### src/rtl/caesar_pkg.sv
// Shared Caesar definitions: alphabet and bus widths, FSM encoding, buffer entry
// layout and the mod-ALPHA subtract used by the decrypt path.
package caesar_pkg;

    localparam int ALPHA = 26;
    localparam int SYM_W = 6;
    localparam int KEY_W = 5;
    localparam int CNT_W = 8;

    localparam logic [SYM_W-1:0] ALPHA_S = SYM_W'(ALPHA);
    localparam logic [KEY_W-1:0] ALPHA_K = KEY_W'(ALPHA);

    typedef enum logic [1:0] {
        ST_IDLE  = 2'd0,
        ST_RUN   = 2'd1,
        ST_DRAIN = 2'd2
    } state_t;

    typedef struct packed {
        logic [SYM_W-1:0] sym;
        logic             last;
        logic             err;
    } sym_ent_t;

    // Both operands must already be below ALPHA; c + ALPHA - k never exceeds 2*ALPHA-1.
    function automatic logic [SYM_W-1:0] caesar_sub(input logic [SYM_W-1:0] c,
                                                    input logic [KEY_W-1:0] k);
        logic [SYM_W-1:0] kk;
        kk = {{(SYM_W-KEY_W){1'b0}}, k};
        if (c >= kk) begin
            return c - kk;
        end
        return c + ALPHA_S - kk;
    endfunction

endpackage

### src/rtl/caesar_out_fifo.sv
// 2-entry output buffer; head entry drives the outputs straight from a register.
// Latency: push into an empty buffer is visible on out_dat_o the next cycle.
// Backpressure: full_o at two entries; the caller must not push while full_o is high.
module caesar_out_fifo #(
    parameter int W = 8
) (
    input  logic         clk_i,
    input  logic         rst_ni,
    input  logic         push_i,
    input  logic [W-1:0] push_dat_i,
    input  logic         out_rdy_i,
    output logic         out_vld_o,
    output logic [W-1:0] out_dat_o,
    output logic         full_o
);

    logic [1:0]   cnt_q, cnt_d;
    logic [W-1:0] head_q, head_d;
    logic [W-1:0] tail_q, tail_d;
    logic         pop;

    assign out_vld_o = (cnt_q != 2'd0);
    assign full_o    = (cnt_q == 2'd2);
    assign out_dat_o = head_q;
    assign pop       = out_vld_o && out_rdy_i;

    always_comb begin
        cnt_d  = cnt_q;
        head_d = head_q;
        tail_d = tail_q;
        case ({push_i, pop})
            2'b10: begin
                if (cnt_q == 2'd0) head_d = push_dat_i;
                else               tail_d = push_dat_i;
                cnt_d = cnt_q + 2'd1;
            end
            2'b01: begin
                head_d = tail_q;
                cnt_d  = cnt_q - 2'd1;
            end
            2'b11: begin
                // Simultaneous push/pop keeps the count; the older entry moves up first.
                if (cnt_q == 2'd1) begin
                    head_d = push_dat_i;
                end else begin
                    head_d = tail_q;
                    tail_d = push_dat_i;
                end
            end
            default: ;
        endcase
    end

    always_ff @(posedge clk_i or negedge rst_ni) begin
        if (!rst_ni) begin
            cnt_q  <= 2'd0;
            head_q <= '0;
            tail_q <= '0;
        end else begin
            cnt_q  <= cnt_d;
            head_q <= head_d;
            tail_q <= tail_d;
        end
    end

endmodule

### src/rtl/caesar_stream_decrypt.sv
// Streaming Caesar decryptor: key latched at message start, symbols decrypted on accept.
// Latency: accepted symbol appears on out_* one cycle later when the buffer is empty.
// Backpressure: in_ready drops while the 2-entry output buffer is full or outside RUN.
module caesar_stream_decrypt
    import caesar_pkg::*;
(
    input  logic             CLOCK_50,
    input  logic             rst,
    input  logic [KEY_W-1:0] key_in,
    input  logic             key_load,
    input  logic             in_valid,
    output logic             in_ready,
    input  logic [SYM_W-1:0] in_sym,
    input  logic             in_last,
    output logic             out_valid,
    input  logic             out_ready,
    output logic [SYM_W-1:0] out_sym,
    output logic             out_last,
    output logic             out_err,
    output logic             key_err,
    output logic             busy,
    output logic [CNT_W-1:0] sym_count
);

    state_t           state_q, state_d;
    logic [KEY_W-1:0] key_q, key_d;
    logic             key_err_q, key_err_d;
    logic [CNT_W-1:0] cnt_q, cnt_d;

    logic     accept;
    logic     pop;
    logic     fifo_full;
    logic     in_range;
    sym_ent_t push_ent;
    sym_ent_t head_ent;

    assign in_ready = (state_q == ST_RUN) && !fifo_full;
    assign accept   = in_valid && in_ready;
    assign pop      = out_valid && out_ready;
    assign in_range = (in_sym < ALPHA_S);

    // Out-of-range symbols pass through untouched and are flagged rather than dropped.
    assign push_ent.sym  = in_range ? caesar_sub(in_sym, key_q) : in_sym;
    assign push_ent.last = in_last;
    assign push_ent.err  = !in_range;

    caesar_out_fifo #(
        .W($bits(sym_ent_t))
    ) u_out_fifo (
        .clk_i      (CLOCK_50),
        .rst_ni     (rst),
        .push_i     (accept),
        .push_dat_i (push_ent),
        .out_rdy_i  (out_ready),
        .out_vld_o  (out_valid),
        .out_dat_o  (head_ent),
        .full_o     (fifo_full)
    );

    assign out_sym   = head_ent.sym;
    assign out_last  = head_ent.last;
    assign out_err   = head_ent.err;
    assign key_err   = key_err_q;
    assign busy      = (state_q != ST_IDLE);
    assign sym_count = cnt_q;

    always_comb begin
        state_d   = state_q;
        key_d     = key_q;
        key_err_d = key_err_q;
        cnt_d     = cnt_q;
        case (state_q)
            ST_IDLE: begin
                if (key_load) begin
                    if (key_in < ALPHA_K) begin
                        key_d     = key_in;
                        key_err_d = 1'b0;
                        cnt_d     = '0;
                        state_d   = ST_RUN;
                    end else begin
                        key_err_d = 1'b1;
                    end
                end
            end
            ST_RUN: begin
                if (accept && in_last) state_d = ST_DRAIN;
            end
            ST_DRAIN: begin
                if (pop && head_ent.last) state_d = ST_IDLE;
            end
            default: state_d = ST_IDLE;
        endcase
        // Accepts only happen in RUN, so this never collides with the IDLE clear.
        if (accept && (cnt_q != {CNT_W{1'b1}})) begin
            cnt_d = cnt_q + CNT_W'(1);
        end
    end

    always_ff @(posedge CLOCK_50 or negedge rst) begin
        if (!rst) begin
            state_q   <= ST_IDLE;
            key_q     <= '0;
            key_err_q <= 1'b0;
            cnt_q     <= '0;
        end else begin
            state_q   <= state_d;
            key_q     <= key_d;
            key_err_q <= key_err_d;
            cnt_q     <= cnt_d;
        end
    end

endmodule

### config.mk
export PLATFORM = ihp-sg13g2
export DESIGN_NAME = caesar_stream_decrypt
export DESIGN_NICKNAME = d
export VERILOG_FILES = /design/src/rtl/caesar_pkg.sv /design/src/rtl/caesar_out_fifo.sv /design/src/rtl/caesar_stream_decrypt.sv
export SDC_FILE = /design/constraint.sdc
export NUM_CORES = 1
export LEC_CHECK = 0
export BUFFER_PORTS_ARGS = -buffer_cell sg13g2_buf_2
export CORE_MARGIN = 30
export CORE_UTILIZATION = 62
export DETAILED_ROUTE_END_ITERATION = 8
export GPL_TIMING_DRIVEN = 0
export PLACE_DENSITY = 0.87
export SYNTH_ARGS = -nofsm -noshare
export SYNTH_HDL_FRONTEND = slang
export SYNTH_HIERARCHICAL = 1
export SYNTH_SLANG_ARGS = --single-unit
### constraint.sdc
create_clock -name CLOCK_50 -period 3 [get_ports CLOCK_50]
set_input_delay 0.6 -clock CLOCK_50 [delete_from_list [all_inputs] [get_ports CLOCK_50]]
set_output_delay 0.6 -clock CLOCK_50 [all_outputs]
set_load 0.02 [all_outputs]
==> flow_summary.toml, run 1 <==
[run_status]
status = "finished, final reports clean"

[die]
dieWidth_um = 142
core_area_sq_mm = 0.00648
design.die.area_sq_mm = 0.0201
rows = 21
die_height_um = 142
initial_core_util_pct = 64.1
tapcell.inserted = 0
pin_count = 37

[synthesis]
netlist_instances = 268
synth_seq_cells = 34
post_synth_num_cell_types = 34
avgSynthCellArea_sq_um = 15.5
syn-cell-area_sq_mm = 0.00415
ys_seq_area_share_pct = 40.1
ys.warnings.count = 4
dominantRegCellSynth = "dfrbpq_1"
synth_fp_nets = 285

[routing]
via_per_inst = 6.38
ant_nets = 0
detail_route.drc_violations = 0
detailedRoute.firstIterationViolations = 113
drt-total-wl_um = 8230
drt_pre_antenna_iters = 4
wl_per_cell_um = 25.0
num_vias = 2107

[worst_setup_path]
worstSetupPathType = "input pin to flop"
nature_of_the_critical_path_endpoint = "flop"
ordered_list_of_cells_on_the_worst_path = "buf_8, buf_1, nand2b_1, and3_2, nor3_2, or2_1, buf_8, mux2_2, a22oi_1, nand4_1, nand3_1, nand4_1"
worst-endpoint-required_ns = 3.09
crit_buf_inv = 3
start_kind = "input pin"
critical_path.slowest_cell = "mux2_2"
crit_arrival_ns = 2.04
critPathMaxStageDelay_ns = 0.18
path_delay_family = "simple AND/OR/NAND/NOR gates"
timing.critical_path.fanout_max = 8

[global_routing]
antenna_found_initial = 0
grt-ovfl-total = 0
pin_count_of_the_biggest_net_entering_global_routing = 9
top_usage_layer = "Metal2"
first_global_vias = 2035
use_metal2_pct = 14.0
grt_pass1_wl_um = 12700
grt_util_metal3_pct = 8.92
grt.total_usage_pct = 5.60
globalRoutemetal4Util_pct = 0.0456

[sta]
worst_slew_pin_slew_ns = 0.349
skew_ns = 0.00618
slew-limit-headroom_pct = 86.1
report.final.setup_viol = 0
final_count_of_hold_timing_violations = 0
fmaxAchievable_ghz = 0.514
setup_ws_ns = 1.05
finalCriticalPeriod_ns = 1.95
report.final.slew_viol_count = 0
timing.hold.ws_ns = 0.292
unrepaired_setup_endpoints_after_global_routing = "no"
portion_of_the_clock_cycle_consumed_by_the_worst_path_in_the_final_layout_pct = 64.8
setup_tns_ns = 0
drv_fanout = 0

[clock_tree]
max-clock-path-buffers = 2
cts_h_tree_depth = 3
cts_inserted_buffers = 9
tritoncts_num_sinks = 34
cts_tree = "done"
ctsResizeCount = 0
clk-insertion-delay-late_ns = 0.22
hold_buffers = 0
post_cts_setup_inserts = 0
clk_pin_slew_worst_paths_ns = 0.04
cts-root-buf = "buf_4"

[finish]
final_cells = 330
final-seq-area_sq_mm = 0.00167
syn2layout_area_growth_pct = 13.6
multiInputGateArea_sq_mm = 0.00221
layout.core_utilization_pct = 72.9
fillerInstances = 296
proportion_of_layout_cells_with_a_drive_suffix_above_1_pct = 18.5
area_of_all_placed_cells_without_fillers_sq_mm = 0.00472
antennaDiodeCount = 0
final_nets = 343

[power_and_ir_drop]
p_leak_nw = 140
power.density_cell_area_mw_per_mm2 = 396
total_power_mw = 1.87
max-vdd-ir-drop_uv = 3110

[placement]
inst_count_dp = 315
routabilityCongestion = 0.499
detailedPlacementHpwl_um = 6540
io_buffer_count = 34
detailed_place.area_sq_mm = 0.00456
dp_worst_setup_slack_ns = 0.848

[min_path]
hold_class = "flop to flop"

[run]
max_cap_viol_count = 0
[state kept, by name, summed over array words and instances (netlist names)]
signal                count
u_out_fifo/out_dat_o      8
key_err                   1
u_out_fifo/tail_q         8
sym_count                 8
u_out_fifo/cnt_q          2
state_q                   2
key_q                     5
[logic make-up after synthesis]
logic type / count (synthesis) / synth area share (%)
DFF: 34 / 40.1
AOI/OAI and AO/OA: 49 / 12.0
muxes: 21 / 9.22
xor gates and xnor gates: 9 / 3.15
buffers and inverters: 29 / 6.77
and+or+nand+nor: 126 / 28.7
[cells in the mapped netlist (2+ instances only)]
| cell type | instances | area (sq um) |
|---|---|---|
| dfrbpq_1 | 34 | 1670 |
| nand3_1 | 24 | 218 |
| mux2_1 | 20 | 363 |
| o21ai_1 | 19 | 172 |
| nor2_1 | 18 | 131 |
| inv_1 | 17 | 92.5 |
| nand2_1 | 15 | 109 |
| a22oi_1 | 12 | 130 |
| nand2b_1 | 11 | 99.8 |
| nand4_1 | 11 | 120 |
| a21oi_1 | 10 | 90.7 |
| nor2b_1 | 9 | 81.6 |
| and2_1 | 8 | 72.6 |
| a21o_1 | 5 | 63.5 |
| buf_8 | 5 | 118 |
| nor3_1 | 5 | 45.4 |
| xnor2_1 | 5 | 72.6 |
| nand3b_1 | 4 | 50.8 |
| or2_1 | 4 | 36.3 |
| xor2_1 | 4 | 58.1 |
| a221oi_1 | 3 | 43.5 |
| and4_1 | 3 | 43.5 |
| buf_2 | 3 | 27.2 |
| nor2b_2 | 3 | 38.1 |
| and3_1 | 2 | 25.4 |
| buf_1 | 2 | 14.5 |
| buf_4 | 2 | 29.0 |
| nor3_2 | 2 | 32.7 |
| nor4_1 | 2 | 21.8 |
| or3_1 | 2 | 25.4 |
[path summary, 6_finish.rpt]
| check | slack, ns | from | depth (start not counted) | to |
|---|---|---|---|---|
| hold / removal | 0.29 | state_q[0]$_DFFE_PN0P_ | 1 | state_q[1]$_DFFE_PN0P_ |
| setup / recovery | 1.05 | in_sym[2] | 12 | u_out_fifo/out_dat_o[4]$_DFFE_PN0P_ |
| setup reg to reg | 1.31 | key_q[1]$_DFFE_PN0P_ | 10 | u_out_fifo/out_dat_o[4]$_DFFE_PN0P_ |
| max in group asynchronous | 1.67 | rst | 4 | u_out_fifo/out_dat_o[2]$_DFFE_PN0P_ |
| min in group asynchronous | 0.73 | rst | 2 | u_out_fifo/tail_q[1]$_DFFE_PN0P_ |
| hold reg to reg | 0.29 | state_q[0]$_DFFE_PN0P_ | 1 | state_q[1]$_DFFE_PN0P_ |
[power breakdown]
part	total, mW	internal, mW	switching (mW)
Clock	0.226	0.116	0.110
Combinational	0.693	0.333	0.360
Sequential	0.953	0.846	0.107
Total	1.87	1.29	0.577
[cell type report]
class,count,area share (%)
repair buffers,47,8.54
plain buffers,12,4.00
clock buffers,9,2.77
multi-input cells,205,46.8
inverters,17,1.96
clock inverters,6,0.692
flip-flops and latches,34,35.3
[layout by cell type, fill, tap and decap left out, types with 2 or more instances in the layout]
| cell type | instances |
|---|---|
| inv_1 | 23 |
| buf_4 | 11 |
| o21ai_1 | 19 |
| and4_1 | 3 |
| a221oi_1 | 3 |
| a21oi_1 | 10 |
| nor3_2 | 2 |
| nand3b_1 | 4 |
| nor2b_1 | 9 |
| mux2_1 | 20 |
| dfrbpq_1 | 34 |
| nand3_1 | 24 |
| and3_1 | 2 |
| nor2b_2 | 3 |
| or2_1 | 4 |
| xnor2_1 | 5 |
| nand2_1 | 15 |
| a22oi_1 | 12 |
| or3_1 | 2 |
| nand4_1 | 11 |
| buf_8 | 5 |
| buf_1 | 15 |
| a21o_1 | 5 |
| nand2b_1 | 11 |
| and2_1 | 8 |
| xor2_1 | 4 |
| nor2_1 | 18 |
| nor3_1 | 5 |
| buf_2 | 37 |
| nor4_1 | 2 |
[per-layer routing]
metal / vias up / wire [um] / part of all wire (%)
Metal5: - / 14 / 0.17
Metal3: 77 / 3550 / 43
Metal4: 2 / 301 / 3.7
Metal1: 1093 / - / -
Metal2: 935 / 4370 / 53
No activity file was read; power rests on OpenSTA's default activity.
==> inputs of run 2 (changes only) <==
--- a/config.mk
+++ b/config.mk
@@ -5,12 +5,13 @@
 export SDC_FILE = /design/constraint.sdc
 export NUM_CORES = 1
 export LEC_CHECK = 0
+export ABC_AREA = 1
 export BUFFER_PORTS_ARGS = -buffer_cell sg13g2_buf_2
 export CORE_MARGIN = 30
-export CORE_UTILIZATION = 62
+export CORE_UTILIZATION = 51
 export DETAILED_ROUTE_END_ITERATION = 8
 export GPL_TIMING_DRIVEN = 0
-export PLACE_DENSITY = 0.87
+export PLACE_DENSITY = 0.77
 export SYNTH_ARGS = -nofsm -noshare
 export SYNTH_HDL_FRONTEND = slang
 export SYNTH_HIERARCHICAL = 1
==> constraint.sdc (replaced) <==
create_clock -name CLOCK_50 -period 1.7 [get_ports CLOCK_50]
set_input_delay 0.34 -clock CLOCK_50 [delete_from_list [all_inputs] [get_ports CLOCK_50]]
set_output_delay 0.34 -clock CLOCK_50 [all_outputs]
set_load 0.02 [all_outputs]
==> flow_summary.toml, run 2 <==
[finish]
antennaDiodeCount = 0
syn2layout_area_growth_pct = 15.2
fillerInstances = 402
area_of_all_placed_cells_without_fillers_sq_mm = 0.00425
final_nets = 347
proportion_of_layout_cells_with_a_drive_suffix_above_1_pct = 21.3
layout_common_cells = "nand2_1, inv_1, buf_2"
mostFrequentLayoutCell = "nand2_1"
final_cells = 334

[routing]
detailedRoute.firstIterationViolations = 71
ant_nets = 0
drt-metal2-wl_um = 3890
num_vias = 1797
drt_pre_antenna_iters = 4
detail_route.drc_violations = 0
wl_per_cell_um = 20.9
drt-total-wl_um = 6970
via_per_inst = 5.38
routed-wl-metal4_um = 72
metal3WireLength_um = 3010

[die]
dieWidth_um = 145
initial_core_util_pct = 52.5
rows = 22
core_area_sq_mm = 0.00703
pin_count = 37
tapcell.inserted = 0
design.die.area_sq_mm = 0.0210
die_height_um = 145

[synthesis]
synthSimpleGateAreaFrac_pct = 30.6
post_synth_num_cell_types = 23
synth_compound_area_share_pct = 10.4
synth_xor_area_share_pct = 4.33
muxShareOfSynthArea_pct = 0.492
synth_area_leader_cell = "dfrbpq_1"
ys_seq_area_share_pct = 45.2
yosys-top-cells-area = "dfrbpq_1, nand2_1, nand3_1, o21ai_1, inv_1"
synth_seq_cells = 34
synth_top_cell_area_share_pct = 45.2
ys.warnings.count = 4
netlist_instances = 274
syn-cell-area_sq_mm = 0.00369
avgSynthCellArea_sq_um = 13.5
dominantRegCellSynth = "dfrbpq_1"
most_frequent_cells_after_synthesis = "nand2_1, inv_1, dfrbpq_1"
synth_comb_area_leader = "simple AND/OR/NAND/NOR gates"
yosys.cell_count.top_type = "nand2_1"
synth_fp_nets = 291

[worst_setup_path]
critical_path.slowest_cell = "dfrbpq_1"
worst_r2r_path_depth = 12
worstSetupStartpoint = "u_out_fifo/cnt_q[1]$_DFFE_PN0P_"
r2r_setup_slack_ns = 0.17
worstSetupPathType = "flop to flop"
crit_arrival_ns = 1.63
worst-endpoint-required_ns = 1.80
crit_buf_inv = 4
ordered_list_of_cells_on_the_worst_path = "inv_2, nor2_1, nor3_1, nand2_1, inv_2, nand3_1, nand2_2, buf_8, buf_1, nor2_2, a21oi_1, nand2_1"
start_kind = "flop"
critical_path.reg2reg.startpoint = "u_out_fifo/cnt_q[1]$_DFFE_PN0P_"
critPathMaxStageDelay_ns = 0.22
critical_path.endpoint = "u_out_fifo/out_dat_o[4]$_DFFE_PN0P_"
nature_of_the_critical_path_endpoint = "flop"
path_delay_family = "simple AND/OR/NAND/NOR gates"
critical_r2r_capture = "u_out_fifo/out_dat_o[4]$_DFFE_PN0P_"
timing.critical_path.fanout_max = 8
cp_num_cells = 12

[sta]
fmaxAchievable_ghz = 0.656
skew_ns = 0.00541
unrepaired_setup_endpoints_after_global_routing = "no"
worst_slew_pin_slew_ns = 0.239
slew-limit-headroom_pct = 90.5
portion_of_the_clock_cycle_consumed_by_the_worst_path_in_the_final_layout_pct = 89.7
final_count_of_hold_timing_violations = 0
setup_tns_ns = 0
report.final.slew_viol_count = 0
report.final.setup_viol = 0
setup_ws_ns = 0.175
drv_fanout = 0
finalCriticalPeriod_ns = 1.53

[global_routing]
grt-ovfl-total = 0
grt.total_usage_pct = 4.58
antenna_found_initial = 0
first_global_vias = 1877
grt_pass1_wl_um = 11100
pin_count_of_the_biggest_net_entering_global_routing = 9

[run]
max_cap_viol_count = 0

[clock_tree]
clk-insertion-delay-late_ns = 0.22
cts_h_tree_depth = 3
cts_inserted_buffers = 9
clk_pin_slew_worst_paths_ns = 0.04
cts-root-buf = "buf_4"
cts_tree = "done"
tritoncts_num_sinks = 34
post_cts_setup_inserts = 0
max-clock-path-buffers = 2

[placement]
io_buffer_count = 36
detailedPlacementHpwl_um = 5620
inst_count_dp = 319
detailed_place.area_sq_mm = 0.00408
dp_worst_setup_slack_ns = 0.0386
routabilityCongestion = 0.494

[min_path]
hold_class = "input pin to flop"
critical_hold_path_startpoint = "key_in[0]"

[power_and_ir_drop]
max-vdd-ir-drop_uv = 4070
p_leak_nw = 191
power.density_cell_area_mw_per_mm2 = 785
total_power_mw = 3.34

[run_status]
status = "finished, final reports clean"
run 2: cell count changes in the layout (fill, tap and decap cells not counted), moves of 6 or more:
cell	delta
nand2b_1	-6
nor2_1	+7
and2_1	-8
nand2_2	+6
nor2_2	+11
o21ai_1	+7
buf_1	-6
nand4_1	-10
nand2_1	+37
mux2_1	-19
inv_1	+25
a22oi_1	-11
run 2: logic make-up (layout without fill, tap and decap cells):
kind of cell,after synthesis,count (layout)
AOI/OAI and AO/OA,42,42
xor gates and xnor gates,11,11
buffers and inverters,51,111
DFF,34,34
muxes,1,1
and+or+nand+nor,135,135
run 2: routing by layer:
metal	share of wire, %	vias to the layer above	track usage [%]
Metal5	0	-	0
Metal3	43	20	7.22
Metal4	1.0	0	0
Metal2	56	771	11.6
Metal1	-	1006	-
run 2: cell type report:
class,count,area [sq um],area share (%)
multi-input combinational,189,1690,39.8
sequential,34,1670,39.2
timing repair buffer,45,394,9.27
inverter,47,272,6.41
clock buffer,9,131,3.08
buffer,4,63.5,1.50
clock inverter,6,32.7,0.769
run 2: tightest hold or removal path: cells and delay by family:
family                 cells  cell delay (ns)
and+or+nand+nor            1             0.03
AOI/OAI and AO/OA          1             0.04
buffers and inverters      1             0.06
run 2: power by group:
part | internal (mW) | switching (mW)
registers | 1.55 | 0.120
clock network | 0.204 | 0.200
logic | 0.503 | 0.757
run 2: worst min path at each step:
stage	endpoint	slack, ns	depth (start not counted)
floorplan	state_q[0]$_DFFE_PN0P_	0.27	2
detailed placement	key_err$_DFFE_PN0P_	0.29	2
global placement	state_q[0]$_DFFE_PN0P_	0.28	2
finish	key_q[0]$_DFFE_PN0P_	0.27	3
CTS	key_q[0]$_DFFE_PN0P_	0.27	3
global route	key_q[0]$_DFFE_PN0P_	0.26	3
run 2: timing repair:
action / 4_1_cts / 5_1_grt
hold buffers: 0 / 0
hold endpoints to repair: 0 / 0
resized for setup: 0 / 2
setup endpoints to repair: 0 / 6
run 2: through the flow:
step | hold slack [ns] | util, %
after floorplan | 0.270 | -
after global placement | 0.281 | 57.2
after detailed placement | 0.292 | 58.1
after CTS | 0.268 | 60.4
after global routing | 0.260 | 60.5
final | 0.274 | 60.5
==> inputs of run 3 (changes only) <==
--- a/config.mk
+++ b/config.mk
@@ -11,7 +11,7 @@
 export CORE_UTILIZATION = 51
 export DETAILED_ROUTE_END_ITERATION = 8
 export GPL_TIMING_DRIVEN = 0
-export PLACE_DENSITY = 0.77
+export PLACE_DENSITY = 0.87
 export SYNTH_ARGS = -nofsm -noshare
 export SYNTH_HDL_FRONTEND = slang
 export SYNTH_HIERARCHICAL = 1
==> flow_summary.toml, run 3 (synthesis gave the netlist of run 2 again) <==
[clock_tree]
clk-insertion-delay-late_ns = 0.22
cts_inserted_buffers = 9
cts-root-buf = "buf_4"
tritoncts_num_sinks = 34
hold_buffers = 0
cts_tree = "done"
cts_h_tree_depth = 3
max-clock-path-buffers = 2
clk_pin_slew_worst_paths_ns = 0.04

[placement]
routabilityCongestion = 0.498
io_buffer_count = 36
detailed_place.area_sq_mm = 0.00408
detailedPlacementHpwl_um = 5610

[die]
initial_core_util_pct = 52.5
tapcell.inserted = 0
die_height_um = 145
dieWidth_um = 145
core_area_sq_mm = 0.00703
rows = 22
design.die.area_sq_mm = 0.0210
pin_count = 37

[run]
max_cap_viol_count = 0

[power_and_ir_drop]
power.density_cell_area_mw_per_mm2 = 782
max-vdd-ir-drop_uv = 4860
p_leak_nw = 189
total_power_mw = 3.33

[sta]
report.final.setup_viol = 0
finalCriticalPeriod_ns = 1.54
skew_ns = 0.00719
setup_tns_ns = 0
fmaxAchievable_ghz = 0.651
drv_fanout = 0
portion_of_the_clock_cycle_consumed_by_the_worst_path_in_the_final_layout_pct = 90.3
slew-limit-headroom_pct = 90.3
timing.hold.ws_ns = 0.284
final_count_of_hold_timing_violations = 0
report.final.slew_viol_count = 0
worst_slew_pin_slew_ns = 0.244

[routing]
wl_per_cell_um = 20.8
ant_nets = 0
via_per_inst = 5.48
drt_pre_antenna_iters = 4
drt-total-wl_um = 6980
detail_route.drc_violations = 0
num_vias = 1835
detailedRoute.firstIterationViolations = 91

[worst_setup_path]
r2r_setup_slack_ns = 0.16
critical_r2r_capture = "u_out_fifo/tail_q[5]$_DFFE_PN0P_"
start_kind = "flop"
worst-endpoint-required_ns = 1.79
nature_of_the_critical_path_endpoint = "flop"
critical_path.reg2reg.startpoint = "u_out_fifo/cnt_q[1]$_DFFE_PN0P_"
worst_r2r_path_depth = 12
timing.critical_path.fanout_max = 8
crit_arrival_ns = 1.62
worstSetupPathType = "flop to flop"

[finish]
fillerInstances = 405
final-seq-area_sq_mm = 0.00167
mostFrequentLayoutCell = "nand2_1"
layout_common_cells = "nand2_1, inv_1, buf_2"
area_of_all_placed_cells_without_fillers_sq_mm = 0.00425
syn2layout_area_growth_pct = 15.3
multiInputGateArea_sq_mm = 0.00169
antennaDiodeCount = 0
proportion_of_layout_cells_with_a_drive_suffix_above_1_pct = 20.9
final_nets = 348
layout.core_utilization_pct = 60.5

[min_path]
worst_hold_path.endpoint = "key_q[0]$_DFFE_PN0P_"
number_of_cells_traversed_by_the_worst_hold_path = 3
critical_hold_path_startpoint = "key_in[0]"
hold_class = "input pin to flop"

[run_status]
status = "finished, final reports clean"

[global_routing]
grt-ovfl-total = 0
antenna_found_initial = 0
grt.total_usage_pct = 4.46
grt_pass1_wl_um = 10900
first_global_vias = 1816
pin_count_of_the_biggest_net_entering_global_routing = 9
run 3: cell types whose count changed in the layout (fill, tap and decap cells not counted):
| cell | change |
|---|---|
| buf_1 | +2 |
| buf_2 | -1 |
run 3: area by class of cell:
class | instances | share of cell area (%)
Clock buffer | 9 | 3.07
Sequential cell | 34 | 39.2
Inverter | 47 | 6.40
Timing Repair Buffer | 46 | 9.39
Clock inverter | 6 | 0.768
Multi-Input combinational cell | 189 | 39.7
Buffer | 4 | 1.49
run 3: power breakdown:
part	internal, mW	switching (mW)	total (mW)
registers	1.55	0.116	1.67
clock network	0.204	0.196	0.400
logic	0.503	0.758	1.26
total	2.26	1.07	3.33
run 3: metal layers:
metal	vias up	wire length [um]	GRT usage [%]
Metal5	-	0	0
Metal4	0	114	0
Metal3	37	2970	7.11
Metal2	793	3900	11.2
Metal1	1005	-	-
run 3: worst max-delay path by stage:
stage / slack, ns / startpoint / cells past startpoint / end
5_1_grt: -0.005 / u_out_fifo/cnt_q[1]$_DFFE_PN0P_ / 12 / u_out_fifo/tail_q[6]$_DFFE_PN0P_
4_1_cts: 0.11 / u_out_fifo/cnt_q[1]$_DFFE_PN0P_ / 12 / u_out_fifo/tail_q[5]$_DFFE_PN0P_
2_1_floorplan: 0.33 / u_out_fifo/cnt_q[1]$_DFFE_PN0P_ / 11 / u_out_fifo/tail_q[5]$_DFFE_PN0P_
3_5_place_dp: 0.03 / in_sym[2] / 16 / u_out_fifo/out_dat_o[3]$_DFFE_PN0P_
3_3_place_gp: 0.1 / in_sym[2] / 16 / u_out_fifo/out_dat_o[3]$_DFFE_PN0P_
6_report: 0.16 / u_out_fifo/cnt_q[1]$_DFFE_PN0P_ / 12 / u_out_fifo/tail_q[5]$_DFFE_PN0P_
run 3: per-stage QoR:
stage	cells	setup slack, ns
2_1_floorplan	274	0.328
3_3_place_gp	310	0.0985
3_5_place_dp	319	0.0344
4_1_cts	334	0.114
5_1_grt	335	-0.00535
6_report	335	0.164
run 3: critical path, cell delays in order, from the launching register on:
cell	delay, ns
dfrbpq_1	0.22
inv_2	0.06
nor2_1	0.04
nor3_1	0.13
nand2_1	0.11
inv_2	0.10
inv_1	0.09
o21ai_1	0.12
buf_2	0.15
buf_8	0.09
buf_1	0.16
nand2_1	0.08
o21ai_1	0.05
run 3: what timing repair did:
item | in CTS | in global routing
setup endpoints to repair | 0 | 2
setup buffers | 0 | 1
gates resized for setup | 0 | 1
